===== config.mk =====
export PLATFORM = asap7
export DESIGN_NAME = mem_stall_unit
export DESIGN_NICKNAME = d
export VERILOG_FILES = /design/src/rtl/mem_stall_unit.sv
export SDC_FILE = /design/constraint.sdc
export NUM_CORES = 1
export LEC_CHECK = 0
export ABC_CLOCK_PERIOD_IN_PS = 160
export CAP_MARGIN = 20
export CORE_ASPECT_RATIO = 0.9
export CORE_MARGIN = 1.5
export CORE_UTILIZATION = 30
export CORNER = BC
export CTS_CLUSTER_DIAMETER = 30
export DETAILED_ROUTE_END_ITERATION = 7
export DONT_BUFFER_PORTS = 1
export PLACE_DENSITY = 0.54
export SYNTH_ARGS = -nofsm -noshare
export SYNTH_HDL_FRONTEND = slang
export SYNTH_SLANG_ARGS = --single-unit

===== constraint.sdc =====
# times in ps, capacitances in fF
create_clock -name clk -period 160 [get_ports clk]
set_clock_uncertainty 5 [all_clocks]
set_input_delay 32 -clock clk [delete_from_list [all_inputs] [get_ports clk]]
set_output_delay 32 -clock clk [all_outputs]
set_load 2 [all_outputs]

===== src/rtl/mem_stall_unit.sv =====
// -----------------------------------------------------------------------------
// mem_stall_unit
//
// Arbitrates a single physical memory port between the instruction fetch (IF)
// and data access (MEM) stages of a pipeline. Stall outputs are held high until
// the matching access has completed. Both done flags are cleared on the edge
// where the pipeline advances.
//
// Optional feature (macro MEM_STALL_PERF_CNT_EN):
//   Adds free-running 32-bit stall-cycle counters istall_count and
//   dstall_count. When the macro is undefined, the counters and their ports
//   do not exist.
//
// Ports:
//   clk               in   single clock; all state changes on its rising edge
//   rst               in   synchronous active-high reset
//   if_read           in   IF stage fetch request
//   if_addr    [31:0] in   fetch address
//   if_rdata   [31:0] out  fetched instruction, held until the next capture
//   mem_read          in   MEM stage load request
//   mem_write         in   MEM stage store request
//   mem_addr   [31:0] in   data address
//   mem_wdata  [31:0] in   store data
//   mem_byte_en [3:0] in   store byte enables
//   mem_rdata  [31:0] out  loaded word, held until the next capture
//   pmem_read         out  physical memory read command
//   pmem_write        out  physical memory write command
//   pmem_addr  [31:0] out  physical memory address
//   pmem_wdata [31:0] out  physical memory write data
//   pmem_byte_en [3:0] out physical memory byte enables
//   pmem_rdata [31:0] in   physical memory read data
//   pmem_resp         in   single-cycle completion pulse
//   read_intr_stall   out  instruction fetch outstanding
//   mem_access_stall  out  data access outstanding
//   istall_count [31:0] out  (macro only) cycles with read_intr_stall high
//   dstall_count [31:0] out  (macro only) cycles with mem_access_stall high
//
// States:
//   IDLE    | no memory command issued; pmem_resp ignored
//   DACCESS | data access issued from the mem_* inputs
//   IFETCH  | instruction fetch issued from if_addr
// -----------------------------------------------------------------------------
module mem_stall_unit (
  input  logic        clk,
  input  logic        rst,
  input  logic        if_read,
  input  logic [31:0] if_addr,
  output logic [31:0] if_rdata,
  input  logic        mem_read,
  input  logic        mem_write,
  input  logic [31:0] mem_addr,
  input  logic [31:0] mem_wdata,
  input  logic [3:0]  mem_byte_en,
  output logic [31:0] mem_rdata,
  output logic        pmem_read,
  output logic        pmem_write,
  output logic [31:0] pmem_addr,
  output logic [31:0] pmem_wdata,
  output logic [3:0]  pmem_byte_en,
  input  logic [31:0] pmem_rdata,
  input  logic        pmem_resp,
  output logic        read_intr_stall,
  output logic        mem_access_stall
`ifdef MEM_STALL_PERF_CNT_EN
  ,
  output logic [31:0] istall_count,
  output logic [31:0] dstall_count
`endif
);

  typedef enum logic [1:0] {
    IDLE    = 2'd0,
    DACCESS = 2'd1,
    IFETCH  = 2'd2
  } state_t;

  state_t state;
  state_t state_nxt;

  logic i_done;
  logic d_done;
  logic i_pend;
  logic d_pend;
  logic pipe_advance;
  logic i_capture;
  logic d_capture;

  // A request is pending until its done flag is set; the flags then mask the
  // still-held request inputs until the pipeline advances.
  assign i_pend = if_read & ~i_done;
  assign d_pend = (mem_read | mem_write) & ~d_done;

  assign read_intr_stall  = i_pend;
  assign mem_access_stall = d_pend;

  // No stall in this cycle means the pipeline moves on at the next edge and
  // presents fresh requests, so the done flags must not carry over.
  assign pipe_advance = ~i_pend & ~d_pend;

  // ---------------------------------------------------------------------------
  // State register
  // ---------------------------------------------------------------------------
  always_ff @(posedge clk) begin
    if (rst) begin
      state <= IDLE;
    end else begin
      state <= state_nxt;
    end
  end

  // ---------------------------------------------------------------------------
  // Next-state and memory command decode
  // ---------------------------------------------------------------------------
  always_comb begin
    state_nxt    = state;
    pmem_read    = 1'b0;
    pmem_write   = 1'b0;
    pmem_addr    = 32'h0;
    pmem_wdata   = 32'h0;
    pmem_byte_en = 4'h0;
    i_capture    = 1'b0;
    d_capture    = 1'b0;

    unique case (state)
      IDLE: begin
        // Data access wins over fetch so the older instruction completes first.
        if (d_pend) begin
          state_nxt = DACCESS;
        end else if (i_pend) begin
          state_nxt = IFETCH;
        end
      end

      DACCESS: begin
        pmem_read    = mem_read;
        pmem_write   = mem_write;
        pmem_addr    = mem_addr;
        pmem_wdata   = mem_wdata;
        pmem_byte_en = mem_byte_en;
        if (pmem_resp) begin
          d_capture = 1'b1;
          state_nxt = i_pend ? IFETCH : IDLE;
        end
      end

      IFETCH: begin
        pmem_read    = 1'b1;
        pmem_addr    = if_addr;
        pmem_byte_en = 4'hF;
        if (pmem_resp) begin
          i_capture = 1'b1;
          state_nxt = IDLE;
        end
      end

      default: begin
        state_nxt = IDLE;
      end
    endcase
  end

  // ---------------------------------------------------------------------------
  // Done flags
  // ---------------------------------------------------------------------------
  always_ff @(posedge clk) begin
    if (rst) begin
      i_done <= 1'b0;
      d_done <= 1'b0;
    end else if (pipe_advance) begin
      i_done <= 1'b0;
      d_done <= 1'b0;
    end else begin
      if (i_capture) begin
        i_done <= 1'b1;
      end
      if (d_capture) begin
        d_done <= 1'b1;
      end
    end
  end

  // ---------------------------------------------------------------------------
  // Read data holding registers
  // ---------------------------------------------------------------------------
  always_ff @(posedge clk) begin
    if (rst) begin
      if_rdata  <= 32'h0;
      mem_rdata <= 32'h0;
    end else begin
      if (i_capture) begin
        if_rdata <= pmem_rdata;
      end
      // A store completion returns no meaningful data; keep the last load.
      if (d_capture && mem_read) begin
        mem_rdata <= pmem_rdata;
      end
    end
  end

`ifdef MEM_STALL_PERF_CNT_EN
  // ---------------------------------------------------------------------------
  // Stall-cycle counters; wrap naturally at 2^32
  // ---------------------------------------------------------------------------
  always_ff @(posedge clk) begin
    if (rst) begin
      istall_count <= 32'h0;
      dstall_count <= 32'h0;
    end else begin
      if (read_intr_stall) begin
        istall_count <= istall_count + 32'd1;
      end
      if (mem_access_stall) begin
        dstall_count <= dstall_count + 32'd1;
      end
    end
  end
`endif

endmodule


== After elaboration in Yosys (flattened, before gate mapping) ==
Cells that the tools add are included.

* Eq/ne operators: 5
* Multiplexer cells: 14
* Bitwise logic cells: 8
* Reductions and logical operators: 4

{| class="wikitable"
|+ Operators by type and width
! cell !! count
|-
| one-hot mux 32 bit (2 select lines) || 1
|-
| two-way mux 32 bit || 1
|-
| two-way mux 2 bit || 5
|-
| one-hot mux 4 bit (2 select lines) || 1
|-
| one-hot mux 2 bit (3 select lines) || 1
|-
| two-way mux 1 bit || 4
|-
| != test 2 bit (second input constant) || 2
|-
| NOT 1 bit || 4
|-
| bitwise AND 1 bit || 3
|-
| != test 3 bit (second input constant) || 1
|-
| AND reduction 3 bit || 1
|-
| == test 2 x 1 -> 1 bit (second input constant) || 1
|-
| == test 2 bit (second input constant) || 1
|-
| zero test 2 bit || 1
|-
| one-hot mux 1 bit (2 select lines) || 1
|-
| OR reduction 2 bit || 1
|-
| logical AND 1 bit || 1
|-
| bitwise OR 1 bit || 1
|}

* Register bits: 68

== Longest topological paths before layout ==
Gate-level depths: netlist of run 1.

* Depth after elaboration: 5
* Depth in mapped cells: 5
* Depth with buffers taken out: 3

== Worst setup path before layout of run 1 ==
Ideal clock, no wire load.

* Path kind: register -> output
* Start: register state[1]
* End: output port pmem_addr[12]
* Data arrival time: 140.5 ps
* Required time: 123.0 ps
* Slack: -17.5 ps
* Cell stages (with the launch flop): 6
* Path buffers: 2
* Cell sequence: DFFHQNx1 -> INVx3 -> AND2x2 -> BUFx3 -> BUFx2 -> AO22x1

* Cells in the longest elaborated chain, start to end: 2

{| class="wikitable"
|+ RTL lines
! element !! RTL line !! RTL
|-
| start, declared || 77 || <nowiki>state_t state;</nowiki>
|-
| start signal, assigned || 107 || <nowiki>state <= state_nxt;</nowiki>
|-
| == test 2 bit / == test 2 x 1 -> 1 bit (equally long branches) || 124 || <nowiki>unique case (state)</nowiki>
|-
| one-hot mux 32 bit (2 select lines) * || 124 ||
|-
| end, declared || 57 || <nowiki>output logic [31:0] pmem_addr,</nowiki>
|}

Mark *: on every way between the ends. The rest lies on a longest branch, timed or not.

== Final worst setup path of run 1 ==
* Start: register state[1]
* End: output port pmem_wdata[10]

* Cells in the longest elaborated chain, start to end: 2

{| class="wikitable"
|+ RTL lines
! element !! RTL line !! RTL
|-
| == test 2 x 1 -> 1 bit || 124 ||
|-
| two-way mux 32 bit || 124 ||
|-
| end, declared || 58 || <nowiki>output logic [31:0] pmem_wdata,</nowiki>
|}

No other way between the ends.

==> results of run 1 <==
worst min-delay path, cell delays in order:
cell,delay [ps]
INVx1,6
AND4x1,21
AOI211x1,8
per-layer routing:
metal | wire (um) | vias up | share of wire [%] | track usage [%]
M1 | - | 1663 | - | -
M2 | 691 | 2316 | 35 | 14.8
M3 | 822 | 387 | 42 | 13.2
M4 | 288 | 135 | 15 | 5.79
M5 | 145 | 2 | 7.4 | 3.84
M6 | 0 | 0 | 0 | 0
M7 | 0 | - | 0 | 0
cells in the final DEF, fill, tap and decap left out, types with 5 or more instances in the layout:
| cell type | instances |
|---|---|
| BUFx12f | 13 |
| BUFx2 | 31 |
| AND3x4 | 33 |
| INVx3 | 5 |
| AND5x1 | 32 |
| AND4x1 | 32 |
| BUFx4 | 10 |
| AOI211x1 | 64 |
| AO21x1 | 5 |
| AO22x2 | 32 |
| BUFx6f | 24 |
| INVx1 | 99 |
| BUFx3 | 20 |
| DFFHQNx1 | 67 |
registers in the layout, summed over array words and instances (netlist names):
register / flops
d_done: 1
mem_rdata: 32
if_rdata: 32
state: 2
i_done: 1
metrics by stage:
step | cell area, um2 | std cells | setup TNS [ps] | utilization (%) | hold slack (ps)
floorplan | 58.4 | 436 | -43.9 | - | 29.7
global route | 72.3 | 585 | -5186 | 39.5 | 0.00730
detailed placement | 58.5 | 499 | -0.0201 | 32.0 | 28.6
global placement | 58.5 | 499 | -33.7 | 32.0 | 29.4
CTS | 67.5 | 554 | -3679 | 36.9 | 0.0352
finish | 72.3 | 585 | -4403 | 39.5 | 2.25
cell type report:
class | count | area, um2 | share of cell area [%]
multi-input cells | 216 | 32.3 | 44.6
flip-flops and latches | 68 | 19.8 | 27.5
repair buffers | 90 | 11.2 | 15.5
inverters | 101 | 4.46 | 6.17
well taps | 94 | 2.74 | 3.79
clock buffers | 11 | 1.39 | 1.92
clock inverters | 5 | 0.394 | 0.545
what timing repair did:
action / 4_1_cts / 5_1_grt
endpoints found under the setup margin: 107 / 134
setup buffers: 8 / 16
hold buffers: 25 / 7
endpoints found under the hold margin: 67 / 7
gates cloned: 7 / 11
pin swaps: 29 / 28
power by group through the flow:
stage | Sequential [uW] | Clock, uW | Combinational, uW
detailed placement | 748 | 0 | 381
global route | 724 | 518 | 615
global placement | 747 | 0 | 380
CTS | 724 | 500 | 505
finish | 723 | 491 | 593
floorplan | 744 | 0 | 386
logic make-up (layout without fill, tap and decap cells):
kind of cell	Yosys count	in the layout	synth area share (%)
buf+inv	155	207	16.6
compound gates	107	107	29.3
simple gates	106	109	19.0
flops	68	68	35.1
worst min-delay path by stage:
stage	start	slack [ps]	to
floorplan	i_done	30	i_done
global placement	rst	29	mem_rdata[28]
detailed placement	rst	29	mem_rdata[0]
CTS	pmem_rdata[2]	0.04	if_rdata[2]
global route	pmem_rdata[0]	0.007	if_rdata[0]
finish	pmem_rdata[10]	2	if_rdata[10]
==> flow_summary_export.csv, run 1 <==
group,metric,value,unit
run_status,run_status,"finished with violations",
run_status,failed_checks,"negative setup slack",
clocking,root_buffer,"BUFx4",
run,drv_cap,0,
floorplan,num_io_pins,274,
synth,netlist_top_cells_count,"100 x INVx1, 68 x DFFHQNx1, 64 x AOI211x1",
timing,slew_violations,0,
power,p_switching,580,uW
detailed_routing,vias,4503,
synth,yosysTopAreaCellShare,35.1,%
finish,area_growth,27.9,%
timing,max_slew_margin,53.8,%
power,p_sw_share,32.1,%
power,power_density,25000,nW/um2
global_routing,grt_pass1_vias,4192,
clocking,cts_made_buffers,9,
power,p_leak,0.0452,uW
setup_path,crit_end,"pmem_wdata[10]",
clocking,cts_tree,"built",
global_routing,grt_pass1_wl,2.63,mm
clocking,cts.sinks,68,
global_routing,grt_usage,7.56,%
timing,max_freq,4850,MHz
synth,ys_warn_count,1,
setup_path,worstPathMaxFanout,10,
synth,ys.flop_type,"DFFHQNx1",
detailed_routing,postRouteAntennaNets,0,
synth,ys_ff_latch,68,
setup_path,cpPeakStageDelay,48,ps
setup_path,cp.depth,4,
floorplan,core_area,183,um2
clocking,htree_levels,3,
place,dp_hpwl,1.35,mm
synth,synthesis.nets,574,
power,comb_power_share,32.8,%
synth,synth_cell_types,24,
finish,diodes,0,
timing,rsz0062_at_grt,"yes",
finish,fill_cells,816,
synth,ys_async_sr_fraction,0,%
floorplan,initial_core_util,30.9,%
setup_path,worstPathArrival,169,ps
timing,hold_viol_final,0,
setup_path,crit_path_top_delay_cell,"DFFHQNx2",
min_path,holdPathStages,3,
power,total_power,1810,uW
detailed_routing,drt_iter0_markers,43,
place,globalplace.congestion,0.541,
detailed_routing,avgViaCountPerCell,7.70,
global_routing,grt-ovfl-total,0,
min_path,hp-class,"input port to flop",
setup_path,r2r_slack,-25,ps
floorplan,die_h,16.0,um
place,place_ws,-0.0201,ps
clocking,clk_path_buf_depth,2,
setup_path,cp-end-kind,"output port",
clocking,worstSkewPairLatency,47,ps
synth,synthTopCellsByArea,"DFFHQNx1 35%, AOI211x1 20%, INVx1 7.7%, AO22x1 7.2%, AND5x1 6.6%",
setup_path,startpoint_type,"flop",
floorplan,die_w,17.5,um
floorplan,die_area,280,um2
detailed_routing,wl_per_cell,3.33,um
setup_path,path_buf_inv,3,
power,p_seq_share,40.0,%
synth,synth_cells,436,
floorplan,num_rows,47,
setup_path,startpoint,"state[1]",
timing,fin_crit,206,ps
setup_path,r2r-end,"mem_rdata[21]",
power,pwr-share-clk,27.2,%
detailed_routing,drt-pass1-iter-count,3,
setup_path,path_cells,"BUFx3 -> BUFx6f -> BUFx12f -> AND3x4",
synth,synth.most_common_cell,"INVx1",
setup_path,r2r_start,"state[0]",
finish,drive_gt1_share,37.5,%
setup_path,crit_type,"flop to output port",
synth,synth_top_area_cell,"DFFHQNx1",
synth,syn_area,56.5,um2
setup_path,cp_top_family,"buffers and inverters",
finish,nNetsFinal,624,
global_routing,grt_max_degree,67,
detailed_routing,wirelength,1.95,mm
synth,ys_seq_area_share,35.1,%
power,p_int,1230,uW
timing,setup_viol,137,
power,worst_ir_drop_vdd,0.00621,V
setup_path,worst-endpoint-required,123,ps
timing,worst_pin_slew,148,ps
clocking,clkSlewWorstSetupHoldPaths,17,ps
detailed_routing,drc,0,
timing,final.setup.worst_slack,-46.3,ps
synth,syn_area_per_cell,0.130,um2
place,port_buffers,0,
setup_path,reg2reg_depth,6,
timing,fin_crit_sh,129,%
No activity file was read; power rests on OpenSTA's default activity.
==> run 2, diff against run 1 <==
CORE_UTILIZATION = 40   (was 30)
CTS_BUF_LIST = BUFx4_ASAP7_75t_R BUFx8_ASAP7_75t_R   (was not set)
MAX_ROUTING_LAYER = M5   (was not set)
PLACE_DENSITY = 0.65   (was 0.54)
==> run 2 against run 1 <==
Net effect: the flow still finishes with violations (negative setup slack); worst setup slack better by 1.7 ps; utilization is 11 points higher; maximum frequency is 0.82% higher; register-to-register slack better by 4 ps; first-iteration DRC count is 140% higher; clock-buffer cell count is 1 lower; largest power group unchanged.
==> flow_summary_export.csv, run 2 (synthesis results as in run 1) <==
group,metric,value,unit
setup_path,cpPeakStageDelay,53,ps
detailed_routing,drc,0,
power,p_sw_share,33.6,%
clocking,clkSlewWorstSetupHoldPaths,17,ps
timing,fin_crit,205,ps
global_routing,grt_pass1_wl,2.53,mm
floorplan,initial_core_util,40.9,%
finish,diodes,0,
finish,register_area,19.8,um2
setup_path,path_cells,"INVx3 -> AND2x6 -> AO22x2",
run_status,run_status,"finished with violations",
finish,multi_input_area,32.8,um2
detailed_routing,dr_wl_m4,192,um
place,dpl-instance-area,57.7,um2
clocking,clk_path_buf_depth,2,
timing,rsz0062_at_grt,"yes",
global_routing,grt-ovfl-total,0,
floorplan,core_area,138,um2
finish,stdcell_area,69.9,um2
global_routing,grt_usage,11.8,%
detailed_routing,drt_iter0_markers,102,
finish,fill_cells,643,
run_status,failed_checks,"negative setup slack",
setup_path,r2r_start,"state[0]",
finish,drive_gt1_share,35.4,%
min_path,hp-class,"input port to flop",
setup_path,crit_path_top_delay_cell,"DFFHQNx2",
timing,worst_pin_slew,191,ps
detailed_routing,wl_per_cell,3.30,um
setup_path,worstPathMaxFanout,10,
setup_path,r2r_slack,-21,ps
setup_path,startpoint,"state[1]",
timing,final.setup.worst_slack,-44.6,ps
power,worst_ir_drop_vdd,0.00796,V
clocking,cts_tree,"built",
floorplan,die_h,14.3,um
power,pwr-share-clk,24.8,%
place,port_buffers,0,
finish,area_growth,23.8,%
setup_path,r2r-end,"mem_rdata[11]",
power,p_leak,0.0427,uW
power,power_density,24400,nW/um2
run,drv_cap,0,
finish,largest_registers,"if_rdata (32), mem_rdata (32), state (2)",
power,p_seq_share,42.4,%
setup_path,cp-end-kind,"output port",
timing,hold_viol_final,0,
timing,max_slew_margin,40.2,%
finish,mostFrequentLayoutCell,"INVx1",
detailed_routing,avgViaCountPerCell,8.14,
floorplan,num_rows,41,
timing,slew_violations,0,
power,total_power,1710,uW
setup_path,crit_type,"flop to output port",
place,place_ws,-6.59,ps
detailed_routing,m2Wirelength,699,um
global_routing,grt_max_degree,67,
floorplan,die_w,15.5,um
clocking,root_buffer,"BUFx4",
setup_path,reg2reg_depth,6,
min_path,hold-path-endpoint,"if_rdata[28]",
finish,layout_common_cells,"99 x INVx1, 67 x DFFHQNx1, 64 x AOI211x1, 33 x AND3x4",
timing,whs,2.26,ps
place,globalplace.congestion,0.601,
floorplan,num_io_pins,274,
min_path,worstHoldStart,"pmem_rdata[28]",
detailed_routing,postRouteAntennaNets,0,
setup_path,worstPathArrival,168,ps
place,dp_hpwl,1.24,mm
timing,setup_viol,135,
timing,fin_crit_sh,128,%
clocking,cts_made_buffers,9,
floorplan,die_area,222,um2
power,p_int,1130,uW
min_path,holdPathStages,3,
timing,max_freq,4890,MHz
detailed_routing,wirelength,1.84,mm
power,p_switching,574,uW
clocking,cts.sinks,68,
finish,nNetsFinal,608,
setup_path,startpoint_type,"flop",
detailed_routing,vias,4534,
detailed_routing,drt-pass1-iter-count,3,
clocking,worstSkewPairLatency,46,ps
clocking,htree_levels,3,
power,comb_power_share,32.8,%
detailed_routing,wl_m3,788,um
setup_path,worst-endpoint-required,123,ps
global_routing,grt_pass1_vias,4201,
## run 2: changes by cell type in the layout (fill, tap and decap cells not counted), sizes merged
cell  previous run  this run
AND2             6        10
BUF            101        80
INV            106       107
## run 2: worst max-delay path by stage
stage                    end  slack, ps  cells past startpoint
6_report       pmem_addr[29]        -45                      3
5_1_grt        pmem_addr[29]        -53                      3
4_1_cts         pmem_addr[4]        -46                      4
3_5_place_dp    pmem_addr[1]         -7                      4
3_3_place_gp    pmem_addr[1]         -5                      4
2_1_floorplan  pmem_addr[22]         -2                      5
## run 2: power by group through the flow
| stage | Combinational (uW) | Clock, uW | Sequential, uW |
|---|---|---|---|
| floorplan | 386 | 0 | 744 |
| global placement | 365 | 0 | 747 |
| detailed placement | 369 | 0 | 748 |
| CTS | 478 | 430 | 724 |
| global route | 581 | 451 | 725 |
| finish | 560 | 424 | 724 |
## run 2: cell type report
type	count	area share, %
clock buffer	10	1.46
inverter	101	6.38
multi-input combinational	220	47.0
clock inverter	6	0.688
sequential	68	28.4
timing repair buffer	70	12.7
tap	82	3.42
## run 2: critical path: cells and delay by family (launching register included)
family | cells | cell delay (ps)
simple gates | 1 | 24
compound gates | 1 | 20
flops | 1 | 53
buf+inv | 1 | 21
## run 2: per-layer routing
layer | track usage (%) | share of wire, % | vias up
M2 | 19.4 | 38 | 2336
M3 | 15.4 | 43 | 408
M6 | - | 0 | 0
M1 | - | - | 1635
M5 | 6.14 | 8.6 | 0
M7 | - | 0 | -
M4 | 4.11 | 10 | 155
## run 2: stage by stage
stage               setup TNS, ps  cells  util (%)
floorplan                   -43.9    436         -
global placement             -103    484      41.8
detailed placement           -165    484      41.8
CTS                         -3400    533      47.2
global route                -4685    557      50.6
finish                      -3861    557      50.6
## run 2: what timing repair did
action                     CTS  global route
setup buffers                4             9
pin swaps                   36            15
cloned                       7            14
hold endpoints to repair    67             2
hold buffers                24             2
setup endpoints to repair   82           136
==> run 3, diff against run 2 <==
ABC_CLOCK_PERIOD_IN_PS = not set   (was 160)
CORE_UTILIZATION = 50   (was 40)
PLACE_DENSITY = 0.7   (was 0.65)
==> run 3 against run 2 <==
Net effect: the flow still finishes with violations (negative setup slack); hold slack got worse by 1.1 ps; via count down 4.1%; worst setup slack improved by 0.36 ps; combinational power decreased by 11%; sequential cell count unchanged; wire length is 7.6% lower; cell count fell by 7.5%; total power fell by 2.3%; die area shrank 16%; critical path depth stayed put; largest power group unchanged; global-route usage increased by 1.8 points.
==> flow_summary_export.csv, run 3 (synthesis results as in run 1) <==
group,metric,value,unit
timing,setup_viol,136,
clocking,cts_made_buffers,9,
timing,final.setup.worst_slack,-44.3,ps
timing,fin_crit_sh,128,%
detailed_routing,avgViaCountPerCell,8.44,
setup_path,startpoint_type,"flop",
clocking,cts_tree,"built",
finish,drive_gt1_share,30.0,%
clocking,worstSkewPairLatency,47,ps
detailed_routing,wirelength,1.70,mm
finish,area_growth,16.1,%
setup_path,worst-endpoint-required,123,ps
place,port_buffers,0,
global_routing,grt-ovfl-total,0,
power,worst_ir_drop_vdd,0.0105,V
detailed_routing,wl_m3,665,um
timing,hold_viol_final,0,
run_status,failed_checks,"negative setup slack",
global_routing,grt_max_degree,67,
finish,layout_common_cells,"99 x INVx1, 66 x DFFHQNx1, 64 x AOI211x1",
setup_path,crit_path_top_delay_cell,"DFFHQNx2",
finish,largest_registers,"if_rdata (32), mem_rdata (32), state (2)",
floorplan,core_area,109,um2
global_routing,grt_pass1_wl,2.41,mm
floorplan,initial_core_util,52.0,%
power,power_density,25500,nW/um2
timing,worst_pin_slew,186,ps
setup_path,crit_type,"flop to output port",
detailed_routing,m2Wirelength,604,um
finish,register_area,19.9,um2
finish,nNetsFinal,577,
setup_path,cp_top_family,"flip-flops",
finish,diodes,0,
detailed_routing,drt_iter0_markers,116,
timing,fin_crit,204,ps
setup_path,cp-end-kind,"output port",
global_routing,grt_pass1_vias,4142,
detailed_routing,drt-pass1-iter-count,4,
clocking,cts.sinks,68,
floorplan,die_area,186,um2
clocking,htree_levels,3,
setup_path,path_cells,"BUFx3 -> BUFx12f -> AND3x4",
detailed_routing,wl_per_cell,3.30,um
detailed_routing,dr_wl_m4,239,um
detailed_routing,top_layer,"M5",
timing,slew_violations,0,
finish,fill_cells,534,
place,globalplace.congestion,0.620,
setup_path,worstPathArrival,167,ps
detailed_routing,drc,0,
detailed_routing,postRouteAntennaNets,0,
clocking,clkSlewWorstSetupHoldPaths,18,ps
run_status,run_status,"finished with violations",
clocking,clk_path_buf_depth,2,
place,dp_hpwl,1.24,mm
clocking,root_buffer,"BUFx4",
finish,mostFrequentLayoutCell,"INVx1",
timing,rsz0062_at_grt,"yes",
setup_path,cpPeakStageDelay,52,ps
place,dpl-instance-area,57.5,um2
floorplan,num_io_pins,274,
timing,max_freq,4900,MHz
timing,max_slew_margin,41.9,%
run,drv_cap,0,
detailed_routing,vias,4346,
global_routing,grt_usage,13.6,%
finish,stdcell_area,65.6,um2
power,total_power,1670,uW
floorplan,num_rows,36,
setup_path,path_buf_inv,2,
min_path,hp-class,"input port to flop",
power,p_leak,0.0384,uW
min_path,holdPathStages,3,
setup_path,cp.depth,3,
floorplan,die_h,13.1,um
finish,multi_input_area,31.8,um2
setup_path,reg2reg_depth,6,
floorplan,die_w,14.2,um
setup_path,worstPathMaxFanout,24,
-- run 3: changes by cell type in the layout (fill, tap and decap cells not counted), sizes merged --
cell	delta
BUF	-25
AND2	-3
INV	-4
-- run 3: repair_timing --
action | in CTS | in global routing
setup buffers | 7 | 2
cloned | 9 | 1
endpoints found under the setup margin | 128 | 138
endpoints found under the hold margin | 67 | 2
hold buffers | 2 | 2
pin swaps | 34 | 7
-- run 3: worst min-delay path, stage by stage --
cell,delay [ps]
INVx1,4
AND4x1,20
AOI211x1,8
-- run 3: metrics by stage --
step                      worst slack [ps]  cells  hold slack [ps]  util (%)  setup TNS (ps)
after CTS                            -40.8    510           0.0131      58.2           -4201
after detailed placement             -6.92    477             28.8      52.9            -318
after global routing                 -48.9    515           0.0239      60.4           -5366
after floorplan                      -2.46    436             29.7         -           -43.9
final                                -44.3    515             1.18      60.4           -4741
after global placement               -3.88    477             28.8      52.9           -96.5
-- run 3: cell type report --
class / count / area share, %
Clock buffer: 13 / 2.24
Clock inverter: 2 / 0.200
Inverter: 101 / 6.82
Multi-Input combinational cell: 217 / 48.5
Sequential cell: 68 / 30.3
Tap cell: 72 / 3.20
Timing Repair Buffer: 42 / 8.78
-- run 3: layer usage --
metal / vias to the layer above / track usage [%]
M7: - / -
M6: 0 / -
M5: 0 / 7.41
M4: 191 / 6.83
M3: 437 / 16.1
M2: 2149 / 22.4
M1: 1569 / -
-- run 3: report_power, final --
part	switching [uW]	leakage, uW	internal, uW
Sequential	26.4	0.0112	699
Combinational	275	0.0260	224
Clock	221	0.00122	224
Total	522	0.0384	1150
-- run 3: final timing paths --
kind / end / start / slack (ps)
hold reg to reg: i_done / i_done / 31
setup / recovery: pmem_wdata[10] / state[1] / -44
hold / removal: if_rdata[13] / pmem_rdata[13] / 1
setup reg to reg: mem_rdata[25] / state[0] / -38
